[config.mk]
export PLATFORM = ihp-sg13g2
export DESIGN_NAME = mem_access
export DESIGN_NICKNAME = d
export VERILOG_FILES = /design/src/rtl/mem_access.sv
export SDC_FILE = /design/constraint.sdc
export NUM_CORES = 1
export LEC_CHECK = 0
export BUFFER_PORTS_ARGS = -buffer_cell sg13g2_buf_2
export CAP_MARGIN = 10
export CORE_MARGIN = 20
export CORE_UTILIZATION = 52
export DETAILED_ROUTE_END_ITERATION = 16
export GPL_TIMING_DRIVEN = 0
export PLACE_DENSITY = 0.86
export SYNTH_ARGS = -nofsm -noshare
export SYNTH_HDL_FRONTEND = slang
export SYNTH_SLANG_ARGS = --single-unit
[constraint.sdc]
create_clock -name clk -period 1.6 [get_ports clk]
set_input_delay 0.08 -clock clk [delete_from_list [all_inputs] [get_ports clk]]
set_output_delay 0.08 -clock clk [all_outputs]
set_load 0.02 [all_outputs]
[src/rtl/mem_access.sv]
// Memory-stage load/store unit: single-outstanding req/gnt/rvalid data bus,
// lane-replicated stores, extracted/extended loads, and alignment/type traps.
module mem_access #(
    parameter int XLEN = 32
) (
    input  logic              clk,
    input  logic              rst_n,
    input  logic              is_ls,
    input  logic [XLEN+3:0]   ls_type_reg,
    input  logic [XLEN-1:0]   rd_val,
    output logic              ls_ready,
    output logic              dmem_req,
    output logic              dmem_we,
    output logic [XLEN-1:0]   dmem_addr,
    output logic [3:0]        dmem_be,
    output logic [XLEN-1:0]   dmem_wdata,
    input  logic              dmem_gnt,
    input  logic              dmem_rvalid,
    input  logic [XLEN-1:0]   dmem_rdata,
    output logic              wb_valid,
    output logic [4:0]        wb_rd,
    output logic [XLEN-1:0]   mem_rd_val,
    output logic              ls_fault,
    output logic [1:0]        fault_cause,
    output logic [XLEN-1:0]   bad_addr
);

    typedef enum logic [1:0] {IDLE, REQ, WAIT} state_t;

    state_t            state_reg, state_next;
    logic [2:0]        type_reg;
    logic [1:0]        off_reg;
    logic [4:0]        rd_reg;

    logic [3:0]        req_type;
    logic [XLEN-1:0]   req_addr;
    logic              req_byte, req_half, req_word;
    logic              req_illegal, req_misaligned, req_fault, accept;
    logic [3:0]        req_be;
    logic [XLEN-1:0]   req_wdata;

    logic [7:0]        rd_byte [4];
    logic [7:0]        sel_byte;
    logic [15:0]       sel_half;
    logic [XLEN-1:0]   load_ext;

    assign req_type = ls_type_reg[XLEN+3:XLEN];
    assign req_addr = ls_type_reg[XLEN-1:0];
    assign accept   = is_ls && (state_reg == IDLE);

    // Request decode: access size, trap conditions, bus lane setup.
    always_comb begin
        req_byte  = (req_type[2:0] == 3'b000) || (req_type[2:0] == 3'b100);
        req_half  = (req_type[2:0] == 3'b001) || (req_type[2:0] == 3'b110);
        req_word  = (req_type[2:0] == 3'b010);
        // Covers 0011/1011/0111/1111, 0101/1101 and every 11xx.
        req_illegal = (req_type[3:2] == 2'b11) || (req_type[1:0] == 2'b11)
                    || (req_type[2:0] == 3'b101);
        req_misaligned = (req_half && req_addr[0])
                       || (req_word && (req_addr[1:0] != 2'b00));
        req_fault = req_illegal || req_misaligned;

        req_be = 4'b0000;
        if (req_byte)
            req_be = 4'b0001 << req_addr[1:0];
        else if (req_half)
            req_be = req_addr[1] ? 4'b1100 : 4'b0011;
        else if (req_word)
            req_be = 4'b1111;

        req_wdata = '0;
        if (req_type[3]) begin
            if (req_byte)
                req_wdata = {4{rd_val[7:0]}};
            else if (req_half)
                req_wdata = {2{rd_val[15:0]}};
            else
                req_wdata = rd_val;
        end
    end

    generate
        for (genvar gi = 0; gi < 4; gi++) begin : g_lane
            assign rd_byte[gi] = dmem_rdata[8*gi +: 8];
        end
    endgenerate

    always_comb begin
        sel_byte = rd_byte[off_reg];
        sel_half = off_reg[1] ? dmem_rdata[31:16] : dmem_rdata[15:0];
        case (type_reg)
            3'b000:  load_ext = {{(XLEN-8){sel_byte[7]}}, sel_byte};
            3'b100:  load_ext = {{(XLEN-8){1'b0}}, sel_byte};
            3'b001:  load_ext = {{(XLEN-16){sel_half[15]}}, sel_half};
            3'b110:  load_ext = {{(XLEN-16){1'b0}}, sel_half};
            default: load_ext = dmem_rdata;
        endcase
    end

    always_ff @(posedge clk or negedge rst_n) begin
        if (!rst_n)
            state_reg <= IDLE;
        else
            state_reg <= state_next;
    end

    always_comb begin
        state_next = state_reg;
        ls_ready   = 1'b0;
        dmem_req   = 1'b0;
        case (state_reg)
            IDLE: begin
                ls_ready = 1'b1;
                if (is_ls && !req_fault)
                    state_next = REQ;
            end
            REQ: begin
                dmem_req = 1'b1;
                if (dmem_gnt)
                    state_next = dmem_we ? IDLE : WAIT;
            end
            WAIT: begin
                if (dmem_rvalid)
                    state_next = IDLE;
            end
            default: state_next = IDLE;
        endcase
    end

    // Bus fields are captured at accept so they stay stable through a gnt stall.
    always_ff @(posedge clk or negedge rst_n) begin
        if (!rst_n) begin
            dmem_we     <= 1'b0;
            dmem_addr   <= '0;
            dmem_be     <= 4'b0000;
            dmem_wdata  <= '0;
            type_reg    <= 3'b000;
            off_reg     <= 2'b00;
            rd_reg      <= 5'd0;
            wb_valid    <= 1'b0;
            wb_rd       <= 5'd0;
            mem_rd_val  <= '0;
            ls_fault    <= 1'b0;
            fault_cause <= 2'b00;
            bad_addr    <= '0;
        end else begin
            ls_fault <= 1'b0;
            wb_valid <= 1'b0;
            if (accept) begin
                if (req_fault) begin
                    ls_fault    <= 1'b1;
                    fault_cause <= req_illegal ? 2'b10 : 2'b01;
                    bad_addr    <= req_addr;
                end else begin
                    dmem_we    <= req_type[3];
                    dmem_addr  <= {req_addr[XLEN-1:2], 2'b00};
                    dmem_be    <= req_be;
                    dmem_wdata <= req_wdata;
                    type_reg   <= req_type[2:0];
                    off_reg    <= req_addr[1:0];
                    rd_reg     <= rd_val[4:0];
                end
            end
            if ((state_reg == WAIT) && dmem_rvalid) begin
                mem_rd_val <= load_ext;
                wb_rd      <= rd_reg;
                wb_valid   <= (rd_reg != 5'd0);
            end
        end
    end

endmodule

==> flow_summary.ini, run 1 <==
[worst_setup_path]
cpPeakStageDelay_ps = 370
worstSetupEndpointType = register
worst_ep_arrival_time_ps = 1760
crit_chain = dlygate4sd3_1 -> buf_2 -> a22oi_1 -> and3_2 -> o21ai_1 -> buf_4 -> buf_4 -> buf_8 -> buf_2 -> buf_8 -> buf_1 -> o21ai_1
critPathRequiredTime_ps = 1840
slowest_stage = dlygate4sd3_1
setup.worst_path.start_class = input port
rr_endpoint = bad_addr[16]
reg2reg_depth = 8
r2r-start = state_reg[1]
r2r_slack_ps = 130
critPathTopFamily = buffers and inverters
critPathBufInv = 8
critPathKind = in2reg
crit_path_max_fanout = 8

[clock_tree]
clkSinkCount = 152
clk_pin_slew_ps = 20
cts-root-buf = buf_8
clk_latency_ps = 370
cts_tree = built
cts_buffers = 49
cts-root-to-sink-buffers = 3
post-cts-setup-buffers = 0
cts_max_level = 5

[drt]
metal3RoutedLength_mm = 15.5
first_pass_iters = 5
wl_metal4_mm = 2.42
top_layer = Metal5
vias = 6904
wl_metal2_mm = 20.6
vias_per_cell = 6.34
postRouteAntennaNets = 0
drt_iter0_drc = 488
wl_mm = 38.5
drc = 0
post_drt_wl_per_cell_um = 35.4

[timing]
fmax_ghz = 0.660
fin_crit_sh = 0.946
fin_hold_ws_ps = 15.8
setup_viol = 0
hold_viol = 0
finalSetupTns_ps = 0
final.setup_skew_ps = 8.37
min_period_ps = 1510
worstMarginPinSlew_ps = 321
slew_headroom = 0.872
drv_fanout = 1
rsz0062_at_grt = false
drv_slew = 0

[cells_and_area]
syn_to_final_growth_pct = 42.1
final_cell_mix = 260 x buf_2, 152 x dfrbpq_1, 108 x mux2_1
finalNetCount = 1188
reg_top3 = bad_addr: 32 flops, dmem_wdata: 32 flops, mem_rd_val: 32 flops
post-route-util = 0.772
final_common_cell = buf_2
finalInstanceArea_um2 = 18300
drive_gt1_frac = 0.310
fillers = 896
num_antenna_cells = 0

[power_and_ir_drop]
power_mw = 16.0
p_switching_mw = 4.19
p_sw_frac = 0.262
p_seq_frac = 0.475
p_leak_nw = 522
combPwrFrac = 0.254
cell_internal_pwr_mw = 11.8
ir_drop_v = 0.0145
power.share.clock = 0.271
p_per_area_nw_per_um2 = 871

[yosys]
yosysUniqueCellTypes = 28
postSynthCellCount = 651
synth.mux.area_fraction = 0.155
synth_flop_cell = dfrbpq_1
ys_seq_elements = 152
synth.avg_cell_area_um2 = 19.8
synth_xor_area_frac = 0
syn-cell-area_um2 = 12900
synth_comb_area_leader = multiplexers
ys_warn_count = 1
synth_compound_area_frac = 0.118
yosysSeqAreaShare = 0.577
synth-simple-area-share = 0.0788

[min_path]
holdPathEnd = dmem_wdata[18]
hp-start = rd_val[18]
hold_class = in2reg
whs_path_depth = 4

[floorplanning]
pin_count = 249
dieArea_um2 = 39000
rows = 40
core-area_um2 = 23700
tap-cell-count = 0
chipHeight_um = 197
start_util = 0.543
die_w_um = 197

[grt]
grt_max_degree = 17
grt.overflow.total = 0
antenna_found_initial = 0
grt_usage = 0.129
grt_first_pass_wirelength_mm = 55.7
grt_pass1_vias = 6931

[placed_design]
io_buffer_count = 244
place_hpwl_mm = 26.4
place_congestion = 0.588
place_area_um2 = 15600

[run_status]
status = finished, violations left
violations = max-fanout violations

[flow_run]
maxCapViolations = 0
cell type report:
type	count	area [µm²]	share of cell area
flip-flops and latches	152	7450	0.406
multi-input cells	395	4540	0.248
repair buffers	380	3880	0.212
clock buffers	49	1500	0.0820
plain buffers	47	604	0.0330
inverters	56	305	0.0166
clock inverters	8	43.5	0.00238
tie cells	2	14.5	0.000792
per-stage QoR:
step / setup WS [ps] / std cells
global route: 28.1 / 1089
CTS: 10.7 / 1089
floorplan: 479 / 652
finish: 85.7 / 1089
global placement: -546 / 896
detailed placement: -364 / 960
how the worst max path moves through the flow:
stage                    startpoint  slack, ps  depth (start not counted)             end
floorplan              state_reg[1]        480                          6    bad_addr[10]
global placement              rst_n       -550                          1  dmem_wdata[22]
detailed placement  ls_type_reg[34]       -360                         12       rd_reg[4]
CTS                    state_reg[1]         10                         10      off_reg[0]
global route         ls_type_reg[1]         30                         12     type_reg[0]
finish               ls_type_reg[0]         90                         12       rd_reg[3]
routing by layer:
metal,up-vias,track usage
Metal5,-,0
Metal4,2,0.00341
Metal3,359,0.182
Metal2,3330,0.351
Metal1,3213,-
cell usage after synthesis (4+ instances only):
cell,number,area (µm²)
buf_1,15,109
and2_1,9,81.6
dfrbpq_1,152,7450
a22oi_1,26,282
mux2_1,108,1960
a221oi_1,8,116
buf_8,10,236
nand2b_1,4,36.3
o21ai_1,81,735
buf_2,11,99.8
buf_4,11,160
nand2_1,87,631
nor2_1,10,72.6
inv_1,56,305
a21oi_1,41,372
power by group through the flow:
| stage | registers [mW] | logic, mW | clock network (mW) |
|---|---|---|---|
| floorplan | 8.18 | 1.40 | 0 |
| global placement | 7.51 | 3.67 | 0 |
| detailed placement | 7.54 | 3.83 | 0 |
| CTS | 7.54 | 3.97 | 4.30 |
| global route | 7.67 | 4.32 | 4.51 |
| finish | 7.58 | 4.05 | 4.33 |
tightest hold or removal path, delay by kind of cell:
family          cells  cell delay (ps)
compound gates      1               60
mux                 1              110
buf+inv             1               60
simple gates        1               40
cell families after synthesis:
| family | after synthesis |
|---|---|
| multiplexers | 109 |
| AO/OA/AOI/OAI | 157 |
| flip-flops | 152 |
| AND/OR/NAND/NOR | 129 |
| buffers and inverters | 103 |
| other | 1 |
repair_timing:
item / CTS / global route
hold buffers: 72 / 0
pin swaps: 0 / 0
cloned: 0 / 0
gates resized for setup: 6 / 4
endpoints found under the hold margin: 107 / 0
setup endpoints to repair: 32 / 38
(Power assumes the default switching activity.)
==> run 2, diff against run 1 <==
--- a/config.mk
+++ b/config.mk
@@ -7,7 +7,7 @@
 export LEC_CHECK = 0
 export BUFFER_PORTS_ARGS = -buffer_cell sg13g2_buf_2
 export CAP_MARGIN = 10
-export CORE_MARGIN = 20
+export CORE_MARGIN = 25
 export CORE_UTILIZATION = 52
 export DETAILED_ROUTE_END_ITERATION = 16
 export GPL_TIMING_DRIVEN = 0
==> run 2 against run 1 <==
Compared with the run above:
- final cell count decreased by 0.18%
- global-route usage decreased by 1.3 points
- sequential share of layout area increased by 0.073 points
- sequential power about the same
- critical path type unchanged
- clock-buffer cell count unchanged
- first-iteration DRC count increased by 20%
- critical path depth unchanged
- worst setup slack improved by 12 ps
- the run still ends with max-fanout violations unresolved
- power decreased by 0.21%
- sequential cell count unchanged
- utilization decreased by 2.0 points
- final area decreased by 0.18%
==> flow_summary.ini, run 2 (synthesis results as in run 1) <==
[drt]
wl_metal4_mm = 1.73
first_pass_iters = 5
wl_metal2_mm = 21.5
drt_iter0_drc = 584
postRouteAntennaNets = 0
drc = 0
vias_per_cell = 6.19
wl_mm = 38.2
post_drt_wl_per_cell_um = 35.1
metal3RoutedLength_mm = 14.9
vias = 6726

[cells_and_area]
num_antenna_cells = 0
final_cell_mix = 263 x buf_2, 152 x dfrbpq_1, 108 x mux2_1
fin_cells = 1087
multi_input_area_um2 = 4540
final_common_cell = buf_2
reg_top3 = bad_addr: 32 flops, dmem_wdata: 32 flops, mem_rd_val: 32 flops
finalNetCount = 1186
fillers = 933
regArea_um2 = 7450
drive_gt1_frac = 0.312
syn_to_final_growth_pct = 41.9

[clock_tree]
cts_tree = built
cts-root-to-sink-buffers = 3
cts-root-buf = buf_8
clk_latency_ps = 370
cts_buffers = 49
cts_max_level = 5
post-cts-setup-buffers = 0
clkSinkCount = 152
clk_pin_slew_ps = 30

[grt]
antenna_found_initial = 0
grt_first_pass_wirelength_mm = 54.6
grt.overflow.total = 0
grt_max_degree = 17
grt_pass1_vias = 6861
grt_usage = 0.116

[floorplanning]
core-area_um2 = 24300
rows = 41
start_util = 0.530
pin_count = 249
tap-cell-count = 0
die_w_um = 207
dieArea_um2 = 43100
chipHeight_um = 207

[worst_setup_path]
worstSetupEndpointType = register
critPathKind = in2reg
crit_path_max_fanout = 8
setup.worst_path.start_class = input port
critPathRequiredTime_ps = 1830
worst_ep_arrival_time_ps = 1730

[placed_design]
place_hpwl_mm = 27.7
place_congestion = 0.605
pre_cts_slack_ps = -338
io_buffer_count = 244
dp_cells = 959

[timing]
drv_slew = 0
fin_ws_ps = 97.6
hold_viol = 0
worstMarginPinSlew_ps = 335
setup_viol = 0
drv_fanout = 1
fin_crit_sh = 0.939
final.setup_skew_ps = 8.43
rsz0062_at_grt = false
fmax_ghz = 0.666
slew_headroom = 0.867
min_period_ps = 1500

[power_and_ir_drop]
p_switching_mw = 4.15
cell_internal_pwr_mw = 11.8
p_per_area_nw_per_um2 = 870
power.share.clock = 0.271
p_sw_frac = 0.261
p_seq_frac = 0.474
p_leak_nw = 564
combPwrFrac = 0.254
ir_drop_v = 0.0119

[min_path]
hold_class = in2reg

[run_status]
violations = max-fanout violations
status = finished, violations left

[flow_run]
maxCapViolations = 0
run 2: cell count changes in the layout (fill, tap and decap cells not counted), sizes merged:
cell / change
dlygate4sd3: -1
buf: -1
run 2: metrics by stage:
stage | hold WS, ps | total power, mW | area [µm²] | utilization | TNS [ps]
final | 17.6 | 15.9 | 18300 | 0.752 | 0
after global routing | 6.08 | 16.5 | 18300 | 0.752 | 0
after floorplan | 161 | 9.57 | 12900 | - | 0
after global placement | 235 | 11.2 | 15100 | 0.621 | -69250
after detailed placement | 237 | 11.4 | 15600 | 0.640 | -8960
after CTS | 1.54 | 15.8 | 18300 | 0.752 | 0
run 2: routing by layer:
metal	GRT usage	vias up	share of wire
Metal3	0.161	226	0.39
Metal1	-	3220	-
Metal4	0.00497	4	0.045
Metal2	0.315	3276	0.56
Metal5	0	-	0.00037
run 2: area by class of cell:
type                    instances  area share
flip-flops and latches        152       0.407
multi-input cells             395       0.248
repair buffers                378       0.210
clock buffers                  49      0.0822
plain buffers                  47      0.0330
inverters                      56      0.0167
clock inverters                 8     0.00238
tie cells                       2    0.000793
run 2: path summary, 6_finish.rpt:
path	start	endpoint	slack, ps	depth (start not counted)
max	ls_type_reg[0]	rd_reg[4]	100	12
min	dmem_rdata[9]	mem_rd_val[9]	20	4
max reg2reg	state_reg[1]	bad_addr[11]	120	8
min reg2reg	dmem_wdata[1]	dmem_wdata[1]	280	2
max in group asynchronous	rst_n	mem_rd_val[4]	730	5
min in group asynchronous	rst_n	dmem_addr[8]	300	3
run 2: power groups by stage:
stage                     logic (mW)  registers, mW  clock network, mW
after floorplan                 1.40           8.18                  0
after global placement          3.71           7.50                  0
after detailed placement        3.87           7.52                  0
after CTS                       4.00           7.51               4.29
after global routing            4.32           7.64               4.50
final                           4.05           7.56               4.32
run 2: critical path, cell delays in order:
cell and delay [ps]:
dlygate4sd3_1 360, buf_2 110, a22oi_1 90, and3_2 170
o21ai_1 60, buf_4 100, buf_2 150, buf_8 120
buf_2 150, buf_8 110, buf_2 110, o21ai_1 110
run 2: what timing repair did:
action | 4_1_cts | 5_1_grt
endpoints found under the hold margin | 106 | 0
hold buffers | 71 | 0
cloned | 0 | 0
resized for setup | 4 | 5
pin swaps | 0 | 0
setup endpoints to repair | 30 | 28
==> run 3, diff against run 2 <==
--- a/config.mk
+++ b/config.mk
@@ -5,10 +5,11 @@
 export SDC_FILE = /design/constraint.sdc
 export NUM_CORES = 1
 export LEC_CHECK = 0
+export ABC_AREA = 1
 export BUFFER_PORTS_ARGS = -buffer_cell sg13g2_buf_2
 export CAP_MARGIN = 10
 export CORE_MARGIN = 25
-export CORE_UTILIZATION = 52
+export CORE_UTILIZATION = 53
 export DETAILED_ROUTE_END_ITERATION = 16
 export GPL_TIMING_DRIVEN = 0
 export PLACE_DENSITY = 0.86
==> run 3 against run 2 <==
Compared with the run above:
- the flow still finishes with violations (max-fanout violations)
- largest cell class unchanged
- clock power about the same
- worst setup slack better by 49 ps
- sequential share of layout area down 2.2 points
==> flow_summary.ini, run 3 <==
[drt]
drc = 0
wl_mm = 42.1
vias_per_cell = 5.94
wl_metal4_mm = 2.99
postRouteAntennaNets = 0
drt_iter0_drc = 514
vias = 8083
post_drt_wl_per_cell_um = 30.9
metal3RoutedLength_mm = 17.9
first_pass_iters = 4
wl_metal2_mm = 21.1

[cells_and_area]
drive_gt1_frac = 0.280
final_common_cell = nand2_1
final_cell_mix = 330 x nand2_1, 260 x buf_2, 152 x dfrbpq_1
syn_to_final_growth_pct = 39.4
fillers = 1089
reg_top3 = bad_addr: 32 flops, dmem_wdata: 32 flops, mem_rd_val: 32 flops
finalNetCount = 1459
post-route-util = 0.755
num_antenna_cells = 0
multi_input_area_um2 = 5400
regArea_um2 = 7450
finalInstanceArea_um2 = 19300

[clock_tree]
clk_latency_ps = 370
clk_pin_slew_ps = 30
cts_max_level = 5
clkSinkCount = 152
cts-root-to-sink-buffers = 3
cts-root-buf = buf_8
cts_buffers = 49
cts_tree = built

[worst_setup_path]
crit_path_max_fanout = 8
setup.worst_path.start_class = register
worst_ep_arrival_time_ps = 1690
rr_endpoint = dmem_addr[19]
critPathRequiredTime_ps = 1840
r2r_slack_ps = 150
reg2reg_depth = 11
r2r-start = state_reg[0]
critPathKind = reg2reg
worstSetupEndpointType = register

[min_path]
hold_class = in2reg
hp-start = rd_val[10]
holdPathEnd = dmem_wdata[10]
whs_path_depth = 5

[timing]
fmax_ghz = 0.688
drv_slew = 0
final.setup_skew_ps = 8.44
rsz0062_at_grt = false
hold_viol = 0
min_period_ps = 1450
drv_fanout = 1
fin_crit_sh = 0.908
setup_viol = 0
worstMarginPinSlew_ps = 310
fin_hold_ws_ps = 20.3
fin_ws_ps = 147
slew_headroom = 0.876

[yosys]
synthTopCellsByArea = dfrbpq_1 54%, nand2_1 17%, nor2_1 3.9%
yosysUniqueCellTypes = 24
synth_xor_area_frac = 0
ys_seq_elements = 152
synth_comb_area_leader = simple AND/OR/NAND/NOR gates
synth.avg_cell_area_um2 = 15.2
postSynthCellCount = 913
yosysSeqAreaShare = 0.537
yosys.area.top_type_share = 0.537
ys_warn_count = 1
synth.mux.area_fraction = 0.00654
yosysTopAreaCell = dfrbpq_1
syn-cell-area_um2 = 13900
synth_compound_area_frac = 0.0527
synth_flop_cell = dfrbpq_1
synth-simple-area-share = 0.330
synthTopCellsByCount = 330 x nand2_1, 152 x dfrbpq_1, 75 x nor2_1
yosysMostFrequentCell = nand2_1

[placed_design]
place_area_um2 = 16600
pre_cts_slack_ps = -192
io_buffer_count = 242
place_congestion = 0.602
place_hpwl_mm = 30.5

[floorplanning]
tap-cell-count = 0
dieArea_um2 = 44800
die_w_um = 212
core-area_um2 = 25600
chipHeight_um = 212
rows = 42
pin_count = 249
start_util = 0.541

[grt]
grt_first_pass_wirelength_mm = 61.0
antenna_found_initial = 0
grt_usage = 0.122
grt_max_degree = 17
grt.overflow.total = 0
grt_pass1_vias = 8053

[power_and_ir_drop]
power_mw = 16.3
ir_drop_v = 0.0155
p_per_area_nw_per_um2 = 842
p_leak_nw = 566

[run_status]
violations = max-fanout violations
status = finished, violations left

[flow_run]
maxCapViolations = 0
run 3: cell count changes after synthesis, sizes merged, moves of 8 or more:
cell | before | now
nand2b | 5 | 20
nor2b | 3 | 39
inv | 56 | 45
and2 | 9 | 1
nand3 | 3 | 58
o21ai | 81 | 22
a22oi | 26 | 8
nand2 | 88 | 374
nor2 | 11 | 77
a221oi | 8 | 0
mux2 | 108 | 5
buf | 47 | 57
run 3: what timing repair did:
action / in CTS / in global routing
pin swaps: 0 / 1
resized for setup: 1 / 5
hold buffers: 69 / 0
setup buffers: 0 / 2
setup endpoints to repair: 6 / 32
hold endpoints to repair: 105 / 0
run 3: how the worst max path moves through the flow:
stage,start,end,depth (start not counted)
CTS,off_reg[1],mem_rd_val[16],13
global placement,rst_n,mem_rd_val[4],1
global route,state_reg[0],dmem_addr[19],11
finish,state_reg[0],dmem_addr[19],11
floorplan,state_reg[1],dmem_addr[29],9
detailed placement,ls_type_reg[34],rd_reg[1],14
run 3: cell families (layout without fill, tap and decap cells):
group	count (synthesis)	in the layout
and+or+nand+nor	574	574
buffers and inverters	102	548
DFF	152	152
AOI/OAI and AO/OA	79	79
muxes	5	5
other	1	2
run 3: area by class of cell:
type	instances	share of cell area
tie cells	2	0.000751
inverters	45	0.0129
plain buffers	57	0.0395
flip-flops and latches	152	0.385
clock inverters	8	0.00225
clock buffers	49	0.0778
multi-input cells	658	0.280
repair buffers	389	0.202
run 3: power breakdown:
| part | switching, mW | internal [mW] |
|---|---|---|
| sequential | 0.556 | 7.05 |
| clock | 1.37 | 2.98 |
| combinational | 2.60 | 1.73 |
| total | 4.52 | 11.8 |
run 3: worst max-delay path, stage by stage, from the launching register on:
cell      delay (ps)
dfrbpq_1         190
nor2_1            90
nand2_1          120
inv_1             70
buf_2            140
nand3_1          110
buf_4            120
buf_8             90
buf_8             80
buf_1            150
nand2_1           70
nand2_1           90
run 3: through the flow:
step / cells / TNS [ps]
4_1_cts: 1358 / 0
5_1_grt: 1360 / 0
3_5_place_dp: 1232 / -1570
3_3_place_gp: 1156 / -82070
2_1_floorplan: 914 / 0
6_report: 1360 / 0
run 3: metal layers:
layer / up-vias / share of wire / track usage
Metal2: 3799 / 0.50 / 0.308
Metal5: - / 0.00069 / 0
Metal4: 8 / 0.071 / 0.00850
Metal1: 3866 / - / -
Metal3: 410 / 0.43 / 0.185
